[src/rtl/muldiv_sequencer.sv]
// Multi-cycle MIPS mult/multu/div/divu sequencer: 32-step shift-add multiply or restoring divide,
// one sign fix-up cycle, then HI/LO/zon commit. Optional divide-by-zero flag via MULDIV_DIVZERO_EN.
module muldiv_sequencer #(
    parameter int XLEN = 32
) (
    input  logic            clk,
    input  logic            rst,
    input  logic            req_valid,
    output logic            req_ready,
    input  logic [1:0]      op,
    input  logic [XLEN-1:0] gr1,
    input  logic [XLEN-1:0] gr2,
    output logic            busy,
    output logic            done,
    output logic [XLEN-1:0] hi,
    output logic [XLEN-1:0] lo,
    output logic [2:0]      zon
`ifdef MULDIV_DIVZERO_EN
    ,
    output logic            dz
`endif
);

    localparam int CNT_W = $clog2(XLEN);

    typedef enum logic [1:0] {
        IDLE = 2'd0,
        RUN  = 2'd1,
        FIX  = 2'd2
    } state_t;

    state_t state, state_nxt;

    logic [CNT_W-1:0] cnt;
    logic             accept;

    // Latched operation attributes
    logic is_div;
    logic is_signed;
    logic sa;
    logic sb;
    logic div_ovf;
`ifdef MULDIV_DIVZERO_EN
    logic dz_pend;
`endif

    // Shared datapath: acc = product high half / remainder, low = multiplier / quotient,
    // opb = multiplicand / divisor.
    logic [XLEN:0]   acc;
    logic [XLEN-1:0] low;
    logic [XLEN-1:0] opb;

    // Operand preparation at accept
    logic            req_signed;
    logic            a_neg;
    logic            b_neg;
    logic [XLEN-1:0] mag_a;
    logic [XLEN-1:0] mag_b;

    // Iteration step
    logic [XLEN:0]   mul_sum;
    logic [XLEN:0]   div_shift;
    logic [XLEN:0]   div_sub;
    logic            div_ge;
    logic [XLEN:0]   rem_nxt;

    // Sign fix-up and flags
    logic [2*XLEN-1:0] product;
    logic [2*XLEN-1:0] prod_fix;
    logic [XLEN-1:0]   quo_fix;
    logic [XLEN-1:0]   rem_fix;
    logic [XLEN-1:0]   res_hi;
    logic [XLEN-1:0]   res_lo;
    logic [2:0]        res_zon;

    // ------------------------------------------------------------------
    // FSM
    // ------------------------------------------------------------------
    always_ff @(posedge clk) begin
        if (rst) begin
            state <= IDLE;
        end else begin
            state <= state_nxt;
        end
    end

    always_comb begin
        // NOTE: every output of this block gets a default first so no path leaves it unassigned (no latch).
        state_nxt = state;
        req_ready = 1'b0;
        case (state)
            IDLE: begin
                req_ready = 1'b1;
                if (req_valid) begin
                    state_nxt = RUN;
                end
            end
            RUN: begin
                if (cnt == CNT_W'(XLEN - 1)) begin
                    state_nxt = FIX;
                end
            end
            FIX:     state_nxt = IDLE;
            default: state_nxt = IDLE;
        endcase
    end

    assign busy   = ~req_ready;
    assign accept = req_valid && req_ready;

    // ------------------------------------------------------------------
    // Operand preparation and per-step arithmetic
    // ------------------------------------------------------------------
    always_comb begin
        req_signed = ~op[0];
        a_neg      = req_signed & gr1[XLEN-1];
        b_neg      = req_signed & gr2[XLEN-1];
        mag_a      = a_neg ? -gr1 : gr1;
        mag_b      = b_neg ? -gr2 : gr2;

        mul_sum    = low[0] ? (acc + {1'b0, opb}) : acc;

        // Remainder stays below the divisor, so the top bit of rem_nxt is always zero.
        div_shift  = {acc[XLEN-1:0], low[XLEN-1]};
        div_sub    = div_shift - {1'b0, opb};
        div_ge     = (div_shift >= {1'b0, opb});
        rem_nxt    = div_ge ? div_sub : div_shift;
    end

    always_comb begin
        product  = {acc[XLEN-1:0], low};
        prod_fix = (sa ^ sb) ? -product : product;
        quo_fix  = (sa ^ sb) ? -low : low;
        rem_fix  = sa ? -acc[XLEN-1:0] : acc[XLEN-1:0];

        if (is_div) begin
            res_hi = rem_fix;
            res_lo = quo_fix;
        end else begin
            res_hi = prod_fix[2*XLEN-1:XLEN];
            res_lo = prod_fix[XLEN-1:0];
        end

        res_zon[2] = ({res_hi, res_lo} == '0);
        if (is_div) begin
            res_zon[1] = div_ovf;
            res_zon[0] = res_lo[XLEN-1];
        end else begin
            res_zon[1] = is_signed ? (res_hi != {XLEN{res_lo[XLEN-1]}}) : (res_hi != '0);
            res_zon[0] = res_hi[XLEN-1];
        end
    end

    // ------------------------------------------------------------------
    // Datapath registers
    // ------------------------------------------------------------------
    // NOTE: working registers are always loaded at accept before use, so they carry no reset.
    always_ff @(posedge clk) begin
        if (accept) begin
            is_div    <= op[1];
            is_signed <= req_signed;
            sa        <= a_neg;
            sb        <= b_neg;
            div_ovf   <= (op == 2'b10) && (gr1 == {1'b1, {(XLEN-1){1'b0}}}) && (gr2 == '1);
`ifdef MULDIV_DIVZERO_EN
            dz_pend   <= op[1] && (gr2 == '0);
`endif
            acc       <= '0;
            low       <= op[1] ? mag_a : mag_b;
            opb       <= op[1] ? mag_b : mag_a;
        end else if (state == RUN) begin
            if (is_div) begin
                acc <= rem_nxt;
                low <= {low[XLEN-2:0], div_ge};
            end else begin
                acc <= {1'b0, mul_sum[XLEN:1]};
                low <= {mul_sum[0], low[XLEN-1:1]};
            end
        end
    end

    // ------------------------------------------------------------------
    // Counter, results, flags
    // ------------------------------------------------------------------
    always_ff @(posedge clk) begin
        // NOTE: sequential state uses non-blocking assignments so every register samples pre-edge values.
        if (rst) begin
            cnt  <= '0;
            done <= 1'b0;
            hi   <= '0;
            lo   <= '0;
            zon  <= '0;
`ifdef MULDIV_DIVZERO_EN
            dz   <= 1'b0;
`endif
        end else begin
            done <= (state == FIX);

            if (accept) begin
                cnt <= '0;
            end else if (state == RUN) begin
                cnt <= cnt + 1'b1;
            end

`ifdef MULDIV_DIVZERO_EN
            if (accept) begin
                dz <= 1'b0;
            end
            if (state == FIX) begin
                if (dz_pend) begin
                    zon <= '0;
                    dz  <= 1'b1;
                end else begin
                    hi  <= res_hi;
                    lo  <= res_lo;
                    zon <= res_zon;
                end
            end
`else
            if (state == FIX) begin
                hi  <= res_hi;
                lo  <= res_lo;
                zon <= res_zon;
            end
`endif
        end
    end

endmodule

[config.mk]
export PLATFORM = ihp-sg13g2
export DESIGN_NAME = muldiv_sequencer
export DESIGN_NICKNAME = d
export VERILOG_FILES = /design/src/rtl/muldiv_sequencer.sv
export SDC_FILE = /design/constraint.sdc
export NUM_CORES = 1
export LEC_CHECK = 0
export BUFFER_PORTS_ARGS = -buffer_cell sg13g2_buf_2
export CAP_MARGIN = 20
export CORE_MARGIN = 17
export CORE_UTILIZATION = 40
export CTS_BUF_LIST = sg13g2_buf_2
export DETAILED_ROUTE_END_ITERATION = 16
export PLACE_DENSITY = 0.64
export SLEW_MARGIN = 20
export SYNTH_ARGS = -nofsm -noshare
export SYNTH_HDL_FRONTEND = slang
export SYNTH_SLANG_ARGS = --single-unit
[constraint.sdc]
create_clock -name clk -period 4.2 [get_ports clk]
set_input_delay 0.21 -clock clk [delete_from_list [all_inputs] [get_ports clk]]
set_output_delay 0.21 -clock clk [all_outputs]
set_load 0.02 [all_outputs]
==> metrics.txt, run 1 <==
post-synth cell types 40; crit-path max FO 8; Layout Nets 2656; # IOs 139; sequential element share of the synthesized area 0.300; average size of a mapped cell 12.5 sq um; HPWL Detailed 60600 microns; worst clock skew 37.7 ps; leading area contributor after synthesis dfrbpq_1; n_taps 0; Commonest cells post-synth nor2_1, nand2_1, o21ai_1; minimum clock period 3230 ps; CTS root buf buf_2; clock network fraction of design power 0.116; Die W 303 microns; GRT overflow 0; worst reg-to-reg path cell count 17; routed length on Metal2 34700 microns; CP required 4580 ps; vias in the first global route 15815; first-pass detailed-route iteration total 5; Core Region 71000 sq um; GR Util All Layers 0.102; chip height 303 microns; internal power 0.00371 W; Setup Crit Path Kind register to register; antenna cells 0; Seq pwr share 0.458; crit path capture zon[1]$_SDFFE_PP0P_; fin cells 2600; Startpoint Class register; CP startpoint low[0]$_DFFE_PP_; Rel. slew slack 0.814; unrepaired setup endpoints after global routing no; DRC violations left 0; Metal4 wire length 4340 microns; count of final setup violators 0; Peak Freq 0.309 GHz; Initial Utilization 0.407; post-synthesis register bit count 177; H-Tree Depth 5; combinational share of power 0.426; Power per Cell Area 194 nW/um^2; vias after detailed routing 16247; total power 0.00600 W; CP Capture Type register; area grow syn2layout 7.06%; status complete, but fails checks; Clock Sinks 177; Pins Over Slew Limit 0; WL final 73400 microns; Tcrit/Tclk final 0.770; total CTS buffers 49; die area 91600 sq um; initial antenna violation count 1; DRT antenna net count 0; Initial DRC Count 1193; setup tns final 0 ps; ratio of cells with drive above 1 in the final layout 0.0804; Main synth FF type dfrbpq_1; max-fanout violation count 1; Wirelength per Cell 28.2 microns; Final Hold Fails 0; clock-pin slew on the worst setup and hold paths 100 ps; synthesized area 28900 sq um; Syn Inst Count 2311; Max Cap Viol 0; Core Rows 70; count leader, synth nor2_1; Synth top area share 0.300; first-pass GRT wire length 110000 microns; average vias per placed instance 6.25; DP Cell Count 2527; worst reg-to-reg setup slack 970 ps; Yosys Warn Count 1; violated checks max-fanout violations; routability congestion estimate 0.538; CTS max path bufs 3; worst-margin pin slew 467 ps; worst r2r src low[0]$_DFFE_PP_; top cells by area, synth dfrbpq_1, xnor2_1, o21ai_1, nor2_1, nand2_1; post-layout util 0.436; CTS tree built; peak supply drop 0.00497 V; Hold WC Path Type input port to register; Psw 0.00228 W; fillers 4592; CP arrival 3610 ps; Clk Latency, worst-skew pair 480 ps; Crit Reg-Reg Endpoint zon[1]$_SDFFE_PP0P_; I/O Buffers 138; Routed Metal3 length 34200 microns; Leak 2580 nW; Net Sw Frac 0.381; largest net degree at the start of global routing 17
-- worst max-delay path: stages, from the launching register on --
cell and delay, ps:
dfrbpq_1 260, or4_1 300, or4_1 210, nor4_2 150, and4_1 290, nand3_1 300, buf_1 200, buf_1 140
buf_1 140, a21oi_1 100, xnor2_1 160, nor4_1 210, nand4_1 140, or4_1 230, or2_1 120, a21oi_2 60
o21ai_1 80, nor2b_1 80
-- power groups by stage --
stage	clock [W]	sequential [W]	combinational, W
2_1_floorplan	0	0.00261	0.00212
3_3_place_gp	0	0.00278	0.00245
3_5_place_dp	0	0.00279	0.00249
4_1_cts	0.000699	0.00274	0.00250
5_1_grt	0.000778	0.00277	0.00280
6_report	0.000693	0.00275	0.00256
-- cell families (layout without fill, tap and decap cells) --
kind of cell / count (synthesis) / count (layout) / share of synthesized area
AND/OR/NAND/NOR: 972 / 972 / 0.288
AO/OA/AOI/OAI: 543 / 543 / 0.181
buffers and inverters: 373 / 486 / 0.104
XOR/XNOR: 225 / 225 / 0.113
flip-flops: 177 / 177 / 0.300
multiplexers: 20 / 20 / 0.0126
other: 1 / 177 / 0.000251
-- registers in the layout, summed over array words and instances (netlist names) --
signal     count
low           32
sb             1
state          2
cnt            5
is_div         1
sa             1
zon            3
hi            32
div_ovf        1
lo            32
done           1
opb           32
acc           33
is_signed      1
-- cell usage in the layout (no fill, tap or decap), types with 22 or more instances in the layout --
cell type / synthesis / routed
a21o_1: 24 / 24
a21oi_1: 210 / 210
a221oi_1: 22 / 22
a22oi_1: 50 / 50
and2_1: 41 / 41
buf_1: 209 / 193
buf_2: 47 / 187
dfrbpq_1: 177 / 177
inv_1: 81 / 96
nand2_1: 284 / 284
nand2b_1: 45 / 45
nand3_1: 43 / 43
nand3b_1: 26 / 26
nand4_1: 32 / 32
nor2_1: 288 / 288
nor2b_1: 25 / 25
nor3_1: 78 / 78
o21ai_1: 235 / 235
or2_1: 26 / 26
tiehi: 1 / 177
xnor2_1: 164 / 164
xor2_1: 61 / 61
-- per-layer routing --
layer | part of all wire | track usage
Metal2 | 0.47 | 0.240
Metal4 | 0.059 | 0.00443
Metal3 | 0.47 | 0.171
Metal5 | 0.0011 | 0.0000739
-- final cells by class --
class	instances	area, sq um	area share
Tie cell	177	1280	0.0415
Timing Repair Buffer	340	2800	0.0905
Clock buffer	49	445	0.0144
Multi-Input combinational cell	1760	17200	0.556
Sequential cell	177	8670	0.280
Inverter	82	448	0.0145
Clock inverter	15	81.6	0.00264
-- worst min path at each step --
stage	cells past startpoint	slack [ps]	endpoint	startpoint
after floorplan	2	270	is_signed$_DFFE_PP_	is_signed$_DFFE_PP_
after global placement	2	290	hi[26]$_SDFFE_PP0P_	hi[26]$_SDFFE_PP0P_
after detailed placement	2	290	hi[26]$_SDFFE_PP0P_	hi[26]$_SDFFE_PP0P_
after CTS	4	20	opb[0]$_DFFE_PP_	gr2[0]
after global routing	4	2	opb[31]$_DFFE_PP_	gr2[31]
final	3	70	sb$_DFFE_PP_	gr2[31]
-- repair_timing --
action,in CTS,in global routing
hold endpoints to repair,7,3
hold buffers,4,5
endpoints found under the setup margin,0,0
gates resized for setup,0,0
setup buffers,0,0
-- per-stage QoR --
| stage | hold WS [ps] | setup slack [ps] | cell area [sq um] |
|---|---|---|---|
| final | 70.1 | 968 | 30900 |
| after global routing | 1.90 | 748 | 30900 |
| after CTS | 23.4 | 990 | 30800 |
| after detailed placement | 288 | 993 | 30200 |
| after global placement | 287 | 1050 | 30200 |
| after floorplan | 274 | 1660 | 30200 |
(Power assumes the default switching activity.)
==> inputs of run 2 (changes only) <==
--- a/config.mk
+++ b/config.mk
@@ -11,7 +11,7 @@
 export CORE_UTILIZATION = 40
 export CTS_BUF_LIST = sg13g2_buf_2
 export DETAILED_ROUTE_END_ITERATION = 16
-export PLACE_DENSITY = 0.64
+export PLACE_DENSITY = 0.66
 export SLEW_MARGIN = 20
 export SYNTH_ARGS = -nofsm -noshare
 export SYNTH_HDL_FRONTEND = slang
==> constraint.sdc (replaced) <==
create_clock -name clk -period 2.9 [get_ports clk]
set_input_delay 0.145 -clock clk [delete_from_list [all_inputs] [get_ports clk]]
set_output_delay 0.145 -clock clk [all_outputs]
set_load 0.02 [all_outputs]
==> run 2 against run 1 <==
Against the previous run:
- hold slack worse by 17 ps
- final area up 2.6%
- largest cell class unchanged
- the run still ends with max-fanout violations unresolved
- sequential cell count unchanged
- largest power group unchanged
- total power up 48%
- combinational power up 50%
- via count up 1.5%
- clock skew down 5.2 ps
- die area unchanged
- critical path depth up 1
==> metrics.txt, run 2 (synthesis gave the netlist of run 1 again) <==
status complete, but fails checks; violated checks max-fanout violations; clock-pin slew on the worst setup and hold paths 90 ps (about the same); Top delay family on crit path compound AO/OA/AOI/OAI gates; Seq pwr share 0.452 (-0.006); Layout Nets 2739 (+3.1%); peak supply drop 0.00862 V (+73%); DRC violations left 0 (unchanged); Max Cap Viol 0 (unchanged); Top reg by flops acc; minimum clock period 2690 ps (-540 ps); max-fanout violation count 1 (unchanged); Leak 2540 nW (-1.5%); max reg flops 33 (unchanged); commonest non-fill, non-tap cell in the layout nor2_1; CP Capture Type register; vias in the first global route 15918 (+0.65%); n_taps 0 (unchanged); crit-path max FO 7 (-1); HPWL Detailed 59600 microns (-1.6%); initial antenna violation count 1 (unchanged); critical-path cell list buf_1 > nand2_1 > o21ai_1 > a221oi_1 > buf_2 > a221oi_1 > nand3b_1 > a22oi_1 > o21ai_1 > a22oi_1 > o21ai_1 > buf_1 > and3_1 > o21ai_1 > buf_1 > or3_1 > and4_1 > o21ai_1; GRT overflow 0 (unchanged); I/O Buffers 138 (unchanged); Tcrit/Tclk final 0.928 (+0.159); Rel. slew slack 0.812 (-0.00183); Pins Over Slew Limit 0 (unchanged); Initial DRC Count 1179 (-1.2%); Setup Crit Path Kind register to register; Core Region 71000 sq um (unchanged); worst clock skew 32.5 ps (-5.21 ps); total CTS buffers 49 (unchanged); Buf+Inv Stages, Crit Path 4 (+1); Core Rows 70 (unchanged); Die W 303 microns (unchanged); vias after detailed routing 16495 (+1.5%); CP arrival 3030 ps (-580 ps); pre-CTS WS 22.3 ps (-970 ps); die area 91600 sq um (unchanged); Routed Metal3 length 34600 microns (+1.2%); first-pass GRT wire length 110000 microns (-0.20%); combinational share of power 0.434 (+0.008); CTS root buf buf_2; chip height 303 microns (unchanged); cell with the most instances on the worst path o21ai_1; Wirelength per Cell 27.2 microns (-3.7%); worst-margin pin slew 471 ps (+4.58 ps); Final Hold Fails 0 (unchanged); Startpoint Class register; post-route setup slack 208 ps (-760 ps); CTS max path bufs 3 (unchanged); first-pass detailed-route iteration total 5 (unchanged); CP max-delay cell dfrbpq_1; internal power 0.00553 W (+49%); antenna cells 0 (unchanged); H-Tree Depth 5 (unchanged); routed length on Metal2 34400 microns (-1.0%); commonest non-fill, non-tap cells in the layout nor2_1, nand2_1, buf_1, o21ai_1, a21oi_1; Clock Sinks 177 (unchanged); design area 31700 sq um (+2.6%); WL final 72900 microns (-0.65%); Clk Latency, worst-skew pair 480 ps (about the same); routability congestion estimate 0.523 (-2.8%); Post-DP Area 30700 sq um (+1.6%); Net Sw Frac 0.376 (-0.00530); Initial Utilization 0.407 (unchanged); # IOs 139 (unchanged); Largest stage delay, worst path 280 ps (-20 ps); Metal4 wire length 3830 microns (-12%); Psw 0.00333 W (+46%); Hold WC Path Type input port to register; CTS tree built; clock network fraction of design power 0.114 (-0.002); CP required 3240 ps (-1340 ps); Peak Freq 0.371 GHz (+20%); largest net degree at the start of global routing 17 (unchanged); Max Used Layer Metal5; DRT antenna net count 0 (unchanged); count of final setup violators 0 (unchanged); Power per Cell Area 279 nW/um^2 (+44%); ratio of cells with drive above 1 in the final layout 0.0883 (+0.00795); GR Util All Layers 0.101 (-0.000470); area grow syn2layout 9.83%; average vias per placed instance 6.15 (-1.6%)
-- run 2: cell types whose count changed in the layout (fill, tap and decap cells not counted), moves of 3 or more --
cell	before	now
buf_1	193	251
dlygate4sd3_1	9	16
buf_8	0	3
dfrbpq_1	177	171
dfrbpq_2	0	6
buf_4	0	4
buf_2	187	198
-- run 2: metrics by stage --
stage               setup TNS [ps]  hold slack, ps  cells  utilization  total power, W
floorplan                        0             267   2487            -         0.00684
global placement                 0             285   2585        0.433         0.00768
detailed placement               0             291   2585        0.433         0.00775
CTS                              0            16.0   2661        0.443         0.00872
global route                 -66.4            2.51   2683        0.447         0.00939
finish                           0            53.5   2683        0.447         0.00886
-- run 2: metal layers --
metal   vias up  global-route usage
Metal1     8339                   -
Metal2     7549               0.238
Metal3      598               0.172
Metal4        9             0.00194
Metal5        -                   0
-- run 2: power groups by stage --
stage	Clock [W]	Sequential (W)	Combinational [W]
final	0.00101	0.00400	0.00385
after detailed placement	0	0.00407	0.00368
after floorplan	0	0.00377	0.00307
after global routing	0.00113	0.00403	0.00423
after CTS	0.00102	0.00399	0.00371
after global placement	0	0.00406	0.00362
-- run 2: layout make-up --
class                   count  area, sq um
repair buffers            423         3560
fillers                  4551        39300
clock inverters            15         81.6
flip-flops and latches    177         8680
clock buffers              49          445
tie cells                 177         1280
multi-input cells        1760        17200
inverters                  82          448
-- run 2: final timing paths --
| kind | startpoint | endpoint | slack [ps] | cells after the start |
|---|---|---|---|---|
| max | acc[0]$_SDFFE_PP0P_ | acc[31]$_SDFFE_PP0P_ | 210 | 18 |
| min | gr1[1] | low[1]$_DFFE_PP_ | 50 | 4 |
| max reg2reg | acc[0]$_SDFFE_PP0P_ | acc[31]$_SDFFE_PP0P_ | 210 | 18 |
| min reg2reg | hi[12]$_SDFFE_PP0P_ | hi[12]$_SDFFE_PP0P_ | 300 | 2 |
-- run 2: timing repair --
action / CTS / global route
setup buffers: 1 / 17
pin swaps: 1 / 14
endpoints found under the setup margin: 1 / 34
hold endpoints to repair: 20 / 5
gates resized for setup: 0 / 12
hold buffers: 11 / 5
-- run 2: worst min-delay path, stage by stage --
cell and delay [ps]:
buf_2 70, xnor2_1 120, a21oi_1 110, o21ai_1 60
==> inputs of run 3 (changes only) <==
--- a/config.mk
+++ b/config.mk
@@ -8,10 +8,11 @@
 export BUFFER_PORTS_ARGS = -buffer_cell sg13g2_buf_2
 export CAP_MARGIN = 20
 export CORE_MARGIN = 17
-export CORE_UTILIZATION = 40
+export CORE_UTILIZATION = 45
 export CTS_BUF_LIST = sg13g2_buf_2
 export DETAILED_ROUTE_END_ITERATION = 16
-export PLACE_DENSITY = 0.66
+export PLACE_DENSITY = 0.72
+export RECOVER_POWER = 50
 export SLEW_MARGIN = 20
 export SYNTH_ARGS = -nofsm -noshare
 export SYNTH_HDL_FRONTEND = slang
==> run 3 against run 2 <==
Against the previous run:
- the run still ends with max-fanout violations unresolved
- clock skew is 5.9 ps higher
- final area is 1.4% lower
- cell count is 0.93% lower
- first-iteration DRC count is 2.4% higher
- sequential share of layout area is 0.36 points higher
- wire length is 0.17% lower
- fmax is 1.7% lower
- largest power group unchanged
- combinational power hardly changed
- clock-buffer cell count stayed put
==> metrics.txt, run 3 (synthesis gave the netlist of run 1 again) <==
Clock Sinks 177 (unchanged); Startpoint Class register; commonest non-fill, non-tap cells in the layout buf_1, nor2_1, nand2_1, o21ai_1, a21oi_1; Worst Hold Launch gr2[31]; worst clock skew 38.4 ps (+5.91 ps); Wirelength per Cell 27.4 microns (+0.77%); area grow syn2layout 8.29%; routability congestion estimate 0.522 (-0.21%); antenna cells 0 (unchanged); Core Region 63100 sq um (-11%); n_taps 0 (unchanged); design area 31300 sq um (-1.4%); Crit Reg-Reg Endpoint acc[15]$_SDFFE_PP0P_; ratio of cells with drive above 1 in the final layout 0.0587 (-0.0296); count of final setup violators 0 (unchanged); Final Hold Fails 0 (unchanged); Max Cap Viol 0 (unchanged); worst reg-to-reg path cell count 18 (unchanged); worst-margin pin slew 360 ps (-111 ps); DRT antenna net count 0 (unchanged); total power 0.00883 W (-0.38%); minimum clock period 2740 ps (+45.3 ps); first-pass detailed-route iteration total 5 (unchanged); worst reg-to-reg setup slack 160 ps (-50 ps); GR Util All Layers 0.113 (+0.0115); Initial Utilization 0.458 (+0.0509); CTS tree built; CP Capture Type register; Die W 287 microns (-5.1%); setup tns final 0 ps (unchanged); average vias per placed instance 6.30 (+2.5%); Core Rows 66 (-5.7%); Tcrit/Tclk final 0.944 (+0.0156); # IOs 139 (unchanged); CTS root buf buf_2; first-pass GRT wire length 109000 microns (-0.95%); total CTS buffers 49 (unchanged); CP arrival 3070 ps (+40 ps); Top reg by flops acc; initial antenna violation count 0 (-1); GRT overflow 0 (unchanged); DP Cell Count 2576 (-0.35%); hold endpoint opb[31]$_DFFE_PP_; vias in the first global route 15947 (+0.18%); H-Tree Depth 5 (unchanged); status complete, but fails checks; I/O Buffers 138 (unchanged); worst r2r src acc[1]$_SDFFE_PP0P_; crit-path max FO 8 (+1); WHS Path Cells 4 (unchanged); WL final 72800 microns (-0.17%); Post-DP Area 30600 sq um (-0.33%); CTS max path bufs 3 (unchanged); max-fanout violation count 1 (unchanged); max reg flops 33 (unchanged); HPWL Detailed 60000 microns (+0.70%); post-layout util 0.496 (+0.0488); Rel. slew slack 0.856 (+0.0442); largest net degree at the start of global routing 17 (unchanged); Clk Latency, worst-skew pair 460 ps (-20 ps); die area 82600 sq um (-9.9%); Hold WC Path Type input port to register; Peak Freq 0.365 GHz (-1.7%); DRC violations left 0 (unchanged); Pins Over Slew Limit 0 (unchanged); peak supply drop 0.0204 V (+140%); violated checks max-fanout violations; unrepaired setup endpoints after global routing no; Power per Cell Area 282 nW/um^2 (+1.0%); Leak 2080 nW (-18%); Setup Crit Path Kind register to register; chip height 287 microns (-5.1%); clock-pin slew on the worst setup and hold paths 90 ps (about the same); Layout Nets 2714 (-0.91%); Initial DRC Count 1207 (+2.4%); commonest non-fill, non-tap cell in the layout buf_1; CP required 3230 ps (about the same); fin cells 2658 (-0.93%); vias after detailed routing 16751 (+1.6%)
-- run 3: changes by cell type in the layout (fill, tap and decap cells not counted), sizes merged --
cell | previous run | this run
dlygate4sd3 | 16 | 7
buf | 456 | 440
-- run 3: how the worst max path moves through the flow --
stage	slack (ps)	cells after the start	from	end
global route	3	19	opb[1]$_DFFE_PP_	acc[18]$_SDFFE_PP0P_
detailed placement	80	14	gr1[0]	low[31]$_DFFE_PP_
floorplan	420	19	gr1[0]	low[31]$_DFFE_PP_
finish	160	18	acc[1]$_SDFFE_PP0P_	acc[15]$_SDFFE_PP0P_
global placement	100	14	gr1[0]	low[31]$_DFFE_PP_
CTS	40	16	acc[1]$_SDFFE_PP0P_	acc[15]$_SDFFE_PP0P_
-- run 3: power breakdown --
group          switching [W]  total, W  internal (W)
Sequential          0.000314   0.00398       0.00367
Combinational        0.00237   0.00383       0.00145
Clock               0.000663   0.00102      0.000352
Total                0.00335   0.00883       0.00547
-- run 3: per-layer routing --
metal   track usage  routed length [microns]  share of wire  vias to the layer above
Metal5            0                      146         0.0020                        -
Metal4      0.00182                     4760          0.065                       17
Metal3        0.190                    33800           0.46                      809
Metal2        0.268                    34100           0.47                     7646
Metal1            -                        -              -                     8279
-- run 3: critical path, stage by stage (launching register included) --
cell      delay [ps]
dfrbpq_1         250
buf_1            150
a221oi_1         150
nor4_2           250
or3_1            170
a21o_1           160
nand4_1          140
buf_4            110
nand4_1           70
buf_1            100
a21oi_2           70
a221oi_1         290
nor3_2            90
buf_8             90
buf_4             90
buf_1            100
or3_1            150
a21o_1           120
a21oi_1           70
-- run 3: area by class of cell --
type	instances	area (sq um)
clock buffers	49	445
tie cells	177	1280
multi-input cells	1760	17200
inverters	82	448
repair buffers	398	3140
fillers	3906	31800
flip-flops and latches	177	8670
clock inverters	15	81.6
-- run 3: what timing repair did --
action / in CTS / in global routing
hold endpoints to repair: 10 / 0
setup endpoints to repair: 0 / 35
resized for setup: 0 / 4
setup buffers: 0 / 11
hold buffers: 7 / 0
-- run 3: metrics by stage --
stage	setup slack [ps]	hold slack (ps)
CTS	35.8	38.3
finish	163	62.2
detailed placement	78.2	288
global route	3.49	5.49
floorplan	425	267
global placement	101	286
